**src/rtl/plic_target_arb.sv**
```systemverilog
// Per-target PLIC core: pending bits, priority/threshold arbitration, claim and complete.
// Optional macro PLIC_TARGET_ACTIVE_EN tracks claimed-not-completed IDs and filters completes with them.
module plic_target_arb #(
   parameter int IRQ_NUM    = 32,
   parameter int PRIO_WIDTH = 3,
   parameter int ID_WIDTH   = $clog2(IRQ_NUM)
) (
   input  logic                          clk_i,
   input  logic                          rst_i,
   input  logic [IRQ_NUM-1:0]            gw_valid_i,
   output logic [IRQ_NUM-1:0]            gw_ready_o,
   output logic [IRQ_NUM-1:0]            gw_comp_o,
   input  logic [IRQ_NUM*PRIO_WIDTH-1:0] prio_i,
   input  logic [IRQ_NUM-1:0]            ie_i,
   input  logic [PRIO_WIDTH-1:0]         thold_i,
   output logic [IRQ_NUM-1:0]            ip_o,
   input  logic                          claim_i,
   output logic [ID_WIDTH-1:0]           claim_id_o,
   input  logic                          comp_i,
   input  logic [ID_WIDTH-1:0]           comp_id_i,
   output logic [IRQ_NUM-1:0]            active_o,
   output logic                          irq_o
);

   logic [IRQ_NUM-1:0]    ip_q, ip_d;
   logic [IRQ_NUM-1:0]    claim_clr, cand, comp_gate;
   logic [IRQ_NUM-1:0]    gw_comp_q, gw_comp_d;
   logic [ID_WIDTH-1:0]   best_id_q, best_id_d;
   logic [PRIO_WIDTH-1:0] best_prio_q, best_prio_d;
   logic [PRIO_WIDTH-1:0] sel_prio;

   assign gw_ready_o = {~ip_q[IRQ_NUM-1:1], 1'b0};
   assign ip_o       = ip_q;
   assign claim_id_o = best_id_q;
   assign gw_comp_o  = gw_comp_q;
   // A qualifying winner always has prio > thold >= 0, so a nonzero prio means an irq.
   assign irq_o      = (best_prio_q != '0);

   always_comb begin
      claim_clr = '0;
      for (int k = 1; k < IRQ_NUM; k++)
         if (claim_i && best_id_q != '0 && ID_WIDTH'(k) == best_id_q) claim_clr[k] = 1'b1;
      ip_d    = (ip_q | (gw_valid_i & gw_ready_o)) & ~claim_clr;
      ip_d[0] = 1'b0;
   end

   // Arbitrate on held pending bits minus this cycle's claim: new requests show up one
   // cycle later (two-cycle request->irq), while a claimed ID is never offered again.
   always_comb begin
      cand      = ip_q & ~claim_clr & ie_i;
      best_id_d = '0;
      sel_prio  = thold_i;
      for (int k = 0; k < IRQ_NUM; k++)
         if (cand[k] && prio_i[k*PRIO_WIDTH +: PRIO_WIDTH] > sel_prio) begin
            best_id_d = ID_WIDTH'(k);
            sel_prio  = prio_i[k*PRIO_WIDTH +: PRIO_WIDTH];
         end
      best_prio_d = (best_id_d != '0) ? sel_prio : '0;
   end

   always_comb begin
      gw_comp_d = '0;
      for (int k = 0; k < IRQ_NUM; k++)
         if (comp_i && comp_id_i != '0 && ID_WIDTH'(k) == comp_id_i && ie_i[k] && comp_gate[k])
            gw_comp_d[k] = 1'b1;
   end

`ifdef PLIC_TARGET_ACTIVE_EN
   logic [IRQ_NUM-1:0] active_q, active_d;

   // Completes check the pre-claim active bit, so a same-cycle claim+complete is dropped.
   assign comp_gate = active_q;
   assign active_d  = (active_q & ~gw_comp_d) | claim_clr;
   assign active_o  = active_q;

   always_ff @(posedge clk_i) begin
      if (rst_i) active_q <= '0;
      else       active_q <= active_d;
   end
`else
   assign comp_gate = '1;
   assign active_o  = '0;
`endif

   always_ff @(posedge clk_i) begin
      if (rst_i) begin
         ip_q        <= '0;
         best_id_q   <= '0;
         best_prio_q <= '0;
         gw_comp_q   <= '0;
      end else begin
         ip_q        <= ip_d;
         best_id_q   <= best_id_d;
         best_prio_q <= best_prio_d;
         gw_comp_q   <= gw_comp_d;
      end
   end

endmodule

```
**config.mk**
```make
export PLATFORM = ihp-sg13g2
export DESIGN_NAME = plic_target_arb
export DESIGN_NICKNAME = d
export VERILOG_FILES = /design/src/rtl/plic_target_arb.sv
export SDC_FILE = /design/constraint.sdc
export NUM_CORES = 1
export LEC_CHECK = 0
export BUFFER_PORTS_ARGS = -buffer_cell sg13g2_buf_2
export CAP_MARGIN = 20
export CORE_MARGIN = 20
export CORE_UTILIZATION = 50
export CTS_BUF_LIST = sg13g2_buf_16
export DETAILED_ROUTE_END_ITERATION = 8
export PLACE_DENSITY_LB_ADDON = 0.3
export SLEW_MARGIN = 20
export SYNTH_ARGS = -nofsm -noshare
export SYNTH_HDL_FRONTEND = slang
export SYNTH_SLANG_ARGS = --single-unit
export TNS_END_PERCENT = 20
```
**constraint.sdc**
```tcl
create_clock -name clk_i -period 6.84 [get_ports clk_i]
set_input_delay 1.368 -clock clk_i [delete_from_list [all_inputs] [get_ports clk_i]]
set_output_delay 1.368 -clock clk_i [all_outputs]
set_load 0.02 [all_outputs]
```
# After elaboration in Yosys (flattened, before gate mapping)
# Cells that the tools add are included.
[totals]
ff_bits = 72
word_cells = 368
[op_classes]
n_lt_le_gt_ge = 32
n_eq_ne = 62
n_mux = 126
bitwise = 8
n_reduce_logical = 135
[op_table]
columns = ["cell", "n"]
rows = [
  ["== test 5 bit (first input constant)", 32],
  ["two-way mux 5 bit", 30],
  ["logical AND 1 bit", 129],
  ["bitwise AND 32 bit", 4],
  ["> comparator 3 bit", 32],
  ["two-way mux 3 bit", 32],
  ["== test 4 x 5 -> 1 bit (first input constant)", 16],
  ["two-way mux 1 bit", 64],
  ["== test 3 x 5 -> 1 bit (first input constant)", 8],
  ["NOT 32 bit", 1],
  ["bitwise OR 32 bit", 1],
  ["NOT 31 bit", 1],
  ["== test 2 x 5 -> 1 bit (first input constant)", 4],
  ["nonzero test 5 bit", 3],
  ["== test 1 x 5 -> 1 bit (first input constant)", 2],
  ["zero test 5 bit", 1],
  ["nonzero test 3 bit", 1],
  ["OR reduction 2 bit", 1],
  ["NOT 1 bit", 1],
]

# Logic depth before layout (Yosys ltp)
# Gate-level depths: netlist (run 1).
[depth]
ltp_word = 105
mapped_depth = 48

# Worst setup path after synthesis (run 1)
# OpenSTA, ideal clock, no wires.
[synth_timing]
path_kind = "input-to-reg"
start = "input port claim_i"
end = "register best_prio_q[1]"
setup_time_ns = 0.126
arrival_ns = 6.343
required_time_ns = 6.714
path_slack_ns = 0.371
path_stages = 45
path_cell_list = "nor2b_1 > buf_4 > nand4_1 > buf_2 > and2_1 > buf_2 > nor4_2 > a221oi_1 > or3_1 > buf_2 > a221oi_1 > buf_2 > or3_1 > nor2_1 > o21ai_1 > nand4_1 > a221oi_1 > buf_2 > [... 9 more ...] > nand4_1 > a21o_1 > buf_4 > a21o_1 > a221oi_1 > o21ai_1 > a221oi_1 > buf_2 > o21ai_1 > buf_4 > o21ai_1 > nand3_1 > a221oi_1 > buf_2 > and4_1 > nand4_1 > o21ai_1 > a21oi_1"
[synth_between]
elab_chain_cells = 101
word_cells_on_any_way = 192
classes_between = "order compare (30); mux (93); bitwise (4); reduce/logical (65)"
[synth_rtl]
columns = ["element", "line_no", "source"]
rows = [
  ["start: declaration", "17", "input logic claim_i,"],
  ["logical AND 1 bit (*)", "42", "if (claim_i && best_id_q != '0 && ID_WIDTH'(k) == best_id_q) claim_clr[k] = 1'b1;"],
  ["logical AND 1 bit", "42", ""],
  ["two-way mux 1 bit", "42", ""],
  ["NOT 32 bit (*)", "50", "cand = ip_q & ~claim_clr & ie_i;"],
  ["bitwise AND 32 bit (*) (2 in series)", "50", ""],
  ["logical AND 1 bit", "54", "if (cand[k] && prio_i[k*PRIO_WIDTH +: PRIO_WIDTH] > sel_prio) begin"],
  ["two-way mux 3 bit", "54", ""],
  ["> comparator 3 bit", "54", ""],
  ["[... 84 more ...]", "n/a", ""],
  ["logical AND 1 bit", "54", ""],
  ["two-way mux 3 bit", "54", ""],
  ["> comparator 3 bit", "54", ""],
  ["logical AND 1 bit", "54", ""],
  ["two-way mux 5 bit", "54", ""],
  ["nonzero test 5 bit", "58", "best_prio_d = (best_id_d != '0) ? sel_prio : '0;"],
  ["NOT 1 bit (no line)", "n/a", ""],
  ["OR reduction 2 bit (no line)", "n/a", ""],
  ["end signal: assignment", "94", "best_prio_q <= best_prio_d;"],
  ["end: declaration", "29", "logic [PRIO_WIDTH-1:0] best_prio_q, best_prio_d;"],
]
# Every way passes the cells marked *; elsewhere a longest branch is shown, timed or not.
# A chain may end at the register's enable or synchronous reset.

# Final worst setup path (run 1)
[layout_timing]
start = "input port claim_i"
end = "register best_prio_q[0]"
# The elaborated chain is that of the path after synthesis.

==> results of run 1 <==
## registers in the layout, summed over array words and instances (netlist names)
name / flops
claim_id_o: 5
gw_comp_o: 31
best_prio_q: 3
ip_o: 31
## worst register-to-register path, delay by kind of cell, from the launching register on
family | cells | stage delay (ns)
flops | 1 | 0.26
mux | 2 | 0.37
buf+inv | 11 | 1.22
simple gates | 18 | 2.43
compound gates | 12 | 1.84
## repair_timing
| action | in CTS | in global routing |
|---|---|---|
| gates resized for setup | 1 | 28 |
| setup buffers | 2 | 37 |
| setup endpoints to repair | 6 | 8 |
| pin swaps | 5 | 62 |
## per-layer routing
layer / up-vias / global-route usage / share of wire
Metal1: 6122 / - / -
Metal2: 5550 / 0.341 / 0.49
Metal3: 619 / 0.219 / 0.44
Metal4: 6 / 0.00958 / 0.072
Metal5: - / 0 / 0.00049
## area by class of cell
class | instances | share of cell area
inverters | 115 | 0.0292
clock buffers | 17 | 0.0359
repair buffers | 580 | 0.228
tie cells | 105 | 0.0355
flip-flops and latches | 70 | 0.160
multi-input cells | 1132 | 0.509
clock inverters | 10 | 0.00254
## cell families after synthesis
logic type,Yosys count
AOI/OAI and AO/OA,438
buffers and inverters,242
DFF,70
muxes,5
other,2
and+or+nand+nor,689
## per-stage QoR
stage / power [uW] / worst slack, ns / hold WS (ns)
floorplan: 1090 / 0.371 / 0.387
global placement: 1330 / -0.101 / 0.342
detailed placement: 1350 / -0.272 / 0.352
CTS: 1880 / 0.0787 / 0.359
global route: 2030 / -0.418 / 0.382
finish: 1930 / -0.0978 / 0.360
## placed cells by master (no fill, tap or decap), types with 5 or more instances in the layout
| cell | count |
|---|---|
| inv_1 | 125 |
| a22oi_1 | 31 |
| nor2b_2 | 5 |
| a21o_1 | 51 |
| nand3_1 | 62 |
| a221oi_1 | 43 |
| a21oi_2 | 6 |
| and3_1 | 56 |
| a21oi_1 | 156 |
| dfrbpq_1 | 70 |
| nor4_1 | 6 |
| nor3_1 | 42 |
| nand4_1 | 35 |
| buf_16 | 18 |
| nand3b_1 | 7 |
| and2_1 | 85 |
| buf_2 | 300 |
| buf_1 | 271 |
| or3_1 | 12 |
| tiehi | 70 |
| or4_1 | 6 |
| tielo | 35 |
| nor2b_1 | 32 |
| o21ai_1 | 149 |
| nor2_1 | 93 |
| nand2_1 | 167 |
| nand2b_1 | 29 |
| and4_1 | 12 |
| or2_1 | 23 |
## cells in the mapped netlist (all sizes together)
cell / n
nand2b: 29
tiehi: 1
a22oi: 31
or4: 6
tielo: 1
nand4: 35
inv: 115
buf: 127
a21oi: 162
nor2: 96
or3: 12
o21ai: 149
a21o: 53
nand3b: 7
nor3: 45
nand3: 62
and2: 85
nand2: 170
and4: 13
a221oi: 43
mux2: 5
dfrbpq: 70
nor2b: 37
and3: 59
or2: 23
nor4: 10
## power groups by stage
stage | Combinational (uW) | Clock (uW) | Sequential [uW]
floorplan | 465 | 0 | 623
global placement | 708 | 0 | 618
detailed placement | 726 | 0 | 619
CTS | 733 | 535 | 615
global route | 855 | 556 | 618
finish | 786 | 531 | 616
## worst paths after layout
path                                             endpoint  cells past startpoint
worst max-delay path            best_prio_q[0]$_SDFF_PP0_                     44
worst min-delay path                  ip_o[19]$_SDFF_PP0_                      2
worst max register to register  best_prio_q[0]$_SDFF_PP0_                     43
worst min register to register        ip_o[19]$_SDFF_PP0_                      2
==> results_dict.tcl, run 1 <==
set metrics [dict create \
    status "finished with violations" \
    violations "max-fanout violations, negative setup slack" \
    gr-total-overflow 0 \
    n_antenna_cell 0 \
    dp_hpwl_um 43800 \
    first_iter_violations 976 \
    yosysTopAreaCell "dfrbpq_1" \
    clkPwrFrac 0.275 \
    ant_nets 0 \
    finalSetupTns_ns -0.375 \
    drc 0 \
    rows 46 \
    drive_above_1_share 0.176 \
    dp.cells 1963 \
    slew_violations 0 \
    cts_tree "done" \
    grt_max_degree 17 \
    crit_fanout 6 \
    routed_wl_um 52700 \
    synthXorXnorAreaFrac 0 \
    muxShareOfSynthArea 0.00579 \
    synthTopCellsByArea "dfrbpq_1 21%, a21oi_1 9.0%, o21ai_1 8.5%" \
    postSynthAreaPerCell_sq_um 11.1 \
    post_dp_cell_area_sq_um 20200 \
    crit_top_cell "buf_2" \
    clkSinkCount 70 \
    pwr-share-comb 0.407 \
    netlist.area_leader.share 0.214 \
    final_nets 2193 \
    slowest_delay_ns 0.24 \
    grt_pass1_vias 11500 \
    hp-class "reg -> reg" \
    max_freq_mhz 144 \
    ff_latch_area_sq_um 3430 \
    htreeDepth 4 \
    yosysWarningCount 1 \
    timing.rr.start "claim_id_o[1]$_SDFF_PP0_" \
    cap_viol_max_count 0 \
    initial_core_util 0.515 \
    skew_ns 0.0219 \
    finalHoldViolations 0 \
    drv_fanout 1 \
    worstSkewPairLatency_ns 0.23 \
    taps 0 \
    period_minus_slack_ns 6.94 \
    die_x_um 219 \
    p_sw_uw 643 \
    cp-end-kind "flip-flop" \
    via_per_inst 6.06 \
    p_int_uw 1290 \
    synth_cells 1446 \
    gp_congestion 0.592 \
    metal3WireLength_um 22900 \
    r2r_slack_ns 0.58 \
    startpoint "claim_i" \
    slowest_stage "a221oi_1" \
    dieArea_sq_um 47900 \
    first_pass_iters 5 \
    p_leak_uw 0.713 \
    path_buf_inv 12 \
    rsz0062_at_grt "yes" \
    seq_area_frac_synth 0.214 \
    final_cell_area_sq_um 21500 \
    die-height_um 219 \
    clk_pin_slew_ns 0.03 \
    setup_viol 5 \
    multi_input_area_sq_um 10900 \
    maxSlewHeadroom 0.740 \
    grt_pass1_wl_um 77200 \
    wl_metal2_um 25900 \
    clockRootBuffer "buf_16" \
    seqPwrFrac 0.319 \
    hold_path_startpoint "ip_o[19]$_SDFF_PP0_" \
    peakVddDrop_uv 3710 \
    power.share.switching 0.333 \
    area_growth_pct 34.2 \
    pin_count 306 \
    final_util 0.691 \
    track_usage 0.139 \
    final.period_utilization 1.01 \
    tightest_slew_ns 0.651 \
    crit_required_ns 6.95 \
    yosysUniqueCellTypes 38 \
    synth_simple_gate_area_frac 0.394 \
    antenna_found_initial 0 \
    cts_buffers 17 \
    pwr_density_cell_nw_per_um2 90.1 \
    synth-seq-cells 70 \
    cp-start-kind "input pin" \
    metal4_length_um 3800 \
    setup_ws_ns -0.0978 \
    finalNonFillerCells 2029 \
    worstPathArrival_ns 7.05 \
    post_cts_hold_buffer_count 0 \
    wl_per_cell_um 26.0 \
    synth-compound-area-share 0.280 \
    synth_comb_area_leader "simple AND/OR/NAND/NOR gates" \
    numPortBuffers 265 \
    synthesis.area_sq_um 16000 \
    clockBufferDepth 2 \
    core_sq_um 31000 \
    filler_cell_count 1675 \
    via_count 12300 \
    crit_family "simple AND/OR/NAND/NOR gates" \
    critPathKind "in -> reg" \
]
Power figures use the tool's default switching activity.
==> inputs of run 2 (changes only) <==
- ABC_AREA: default -> 1
- CORE_UTILIZATION: 50 -> 47
==> run 2 against run 1 <==
  * The flow still finishes with violations (max-fanout violations, negative setup slack)
  * Clock power shrank 3%
  * Hold slack lost 0.0055 ns
  * Sequential share of layout area increased by 2.5 points
  * Clock skew down 0.016 ns
  * Final cell count fell by 12%
  * Wire length decreased by 27%
  * Synthesized cell count is 26% lower
  * Core utilization grew 5.8 points
  * Register-to-register slack lost 4.8 ns
  * Critical path depth grew 135
  * Critical endpoint is now best_prio_q[1]$_SDFF_PP0_
  * Largest cell class unchanged
==> results_dict.tcl, run 2 <==
set metrics [dict create \
    status "finished with violations" \
    violations "max-fanout violations, negative setup slack" \
    layout_commonest_cell "buf_1" \
    grt_pass1_vias 8411 \
    period_minus_slack_ns 12.09 \
    pin_count 306 \
    area_growth_pct 54.5 \
    dieArea_sq_um 39900 \
    cts_buffers 17 \
    finalSetupTns_ns -41.52 \
    initial_core_util 0.485 \
    synthXorXnorAreaFrac 0 \
    crit_required_ns 6.93 \
    skew_ns 0.00632 \
    yosysWarningCount 1 \
    ant_nets 0 \
    synthTopCellsByArea "dfrbpq_1 29%, nand2_2 15%, nand3_1 8.6%" \
    p_int_uw 1280 \
    slowest_stage "nand4_1" \
    crit_top_cell "nand2_2" \
    power.share.switching 0.321 \
    dp_hpwl_um 33000 \
    track_usage 0.123 \
    cp-start-kind "input pin" \
    clkPwrFrac 0.273 \
    synthesis.area_sq_um 12000 \
    wl_per_cell_um 21.6 \
    rows 41 \
    layout_common_cells "356 x buf_1, 272 x buf_2, 206 x nand2_2" \
    tightest_slew_ns 0.367 \
    gp_congestion 0.586 \
    cts_tree "done" \
    clockBufferDepth 2 \
    hp-class "reg -> reg" \
    post_dp_cell_area_sq_um 17200 \
    setup_ws_ns -5.25 \
    drv_fanout 1 \
    slowest_delay_ns 0.15 \
    p_sw_uw 606 \
    die-height_um 200 \
    critPathKind "in -> reg" \
    cp-end-kind "flip-flop" \
    numPortBuffers 265 \
    synth-seq-cells 70 \
    yosysTopAreaCell "dfrbpq_1" \
    synth-compound-area-share 0.106 \
    synth_simple_gate_area_frac 0.492 \
    place_ws_ns -5.39 \
    setup_viol 8 \
    synth_cells 1064 \
    drc 0 \
    core_sq_um 24700 \
    rsz0062_at_grt "yes" \
    drive_above_1_share 0.323 \
    slew_violations 0 \
    synth_comb_area_leader "simple AND/OR/NAND/NOR gates" \
    via_count 8750 \
    worstSkewPairLatency_ns 0.21 \
    worstPathArrival_ns 12.18 \
    final.period_utilization 1.77 \
    crit_fanout 7 \
    first_iter_violations 469 \
    pwr_density_cell_nw_per_um2 102 \
    muxShareOfSynthArea 0 \
    antenna_found_initial 0 \
    yosysMostFrequentCell "inv_1" \
    routed_wl_um 38400 \
    grt_max_degree 17 \
    finalHoldViolations 0 \
    seq_area_frac_synth 0.286 \
    htreeDepth 4 \
    cap_viol_max_count 0 \
    p_leak_uw 0.502 \
    yosys_most_used_dff "dfrbpq_1" \
    taps 0 \
    netlist.area_leader.share 0.286 \
    yosysUniqueCellTypes 30 \
    first_pass_iters 4 \
    gr-total-overflow 0 \
    max_freq_mhz 82.7 \
    clockRootBuffer "buf_16" \
    clk_pin_slew_ns 0.02 \
    pwr-share-comb 0.408 \
    via_per_inst 4.92 \
    final_nets 1942 \
    grt_pass1_wl_um 55300 \
    final_cell_area_sq_um 18500 \
    synthTopCellsByCount "182 x inv_1, 161 x nand2_2, 126 x nand2_1" \
    n_antenna_cell 0 \
    peakVddDrop_uv 3090 \
    seqPwrFrac 0.319 \
    maxSlewHeadroom 0.853 \
    clkSinkCount 70 \
    postSynthAreaPerCell_sq_um 11.3 \
    die_x_um 200 \
]
## run 2: final cells by class
cell class	instances	area, sq um
Inverter	184	1020
Timing Repair Buffer	629	5100
Multi-Input combinational cell	763	7380
Tie cell	105	762
Clock inverter	10	54.4
Fill cell	1263	6180
Sequential cell	70	3430
Clock buffer	17	771
## run 2: worst paths after layout
check,cells after the start,startpoint,end,slack (ns)
worst max-delay path,179,claim_i,best_prio_q[1]$_SDFF_PP0_,-5.25
worst min-delay path,2,ip_o[31]$_SDFF_PP0_,ip_o[31]$_SDFF_PP0_,0.35
worst max register to register,178,claim_id_o[0]$_SDFF_PP0_,best_prio_q[1]$_SDFF_PP0_,-4.25
worst min register to register,2,ip_o[31]$_SDFF_PP0_,ip_o[31]$_SDFF_PP0_,0.35
## run 2: critical path: cells and delay by family
| kind | cells | cell delay, ns |
|---|---|---|
| and+or+nand+nor | 171 | 10.26 |
| AOI/OAI and AO/OA | 5 | 0.37 |
| buffers and inverters | 3 | 0.18 |
## run 2: per-stage QoR
step	power, uW	hold WS, ns	instances	util
5_1_grt	1990	0.375	1778	0.750
4_1_cts	1850	0.354	1737	0.733
3_5_place_dp	1330	0.346	1708	0.697
6_report	1890	0.355	1778	0.750
2_1_floorplan	1060	0.383	1167	-
3_3_place_gp	1310	0.342	1708	0.697
## run 2: logic make-up after synthesis
kind of cell | Yosys count
and+or+nand+nor | 642
AOI/OAI and AO/OA | 121
buffers and inverters | 229
other | 2
DFF | 70
## run 2: what timing repair did
action / 4_1_cts / 5_1_grt
pin swaps: 7 / 45
gates resized for setup: 8 / 23
setup buffers: 2 / 41
endpoints found under the setup margin: 8 / 8
hold buffers: 0 / 0
## run 2: power by group through the flow
stage,registers [uW],logic [uW],clock network (uW)
3_5_place_dp,607,723,0
3_3_place_gp,607,701,0
4_1_cts,603,730,520
5_1_grt,605,845,537
2_1_floorplan,622,442,0
6_report,604,771,516
## run 2: routing by layer
metal / global-route usage / vias to the layer above / routed length (um) / share of wire
Metal2: 0.319 / 3787 / 21200 / 0.55
Metal1: - / 4698 / - / -
Metal3: 0.184 / 265 / 15700 / 0.41
Metal5: 0 / - / 0 / 0
Metal4: 0.00326 / 0 / 1510 / 0.039
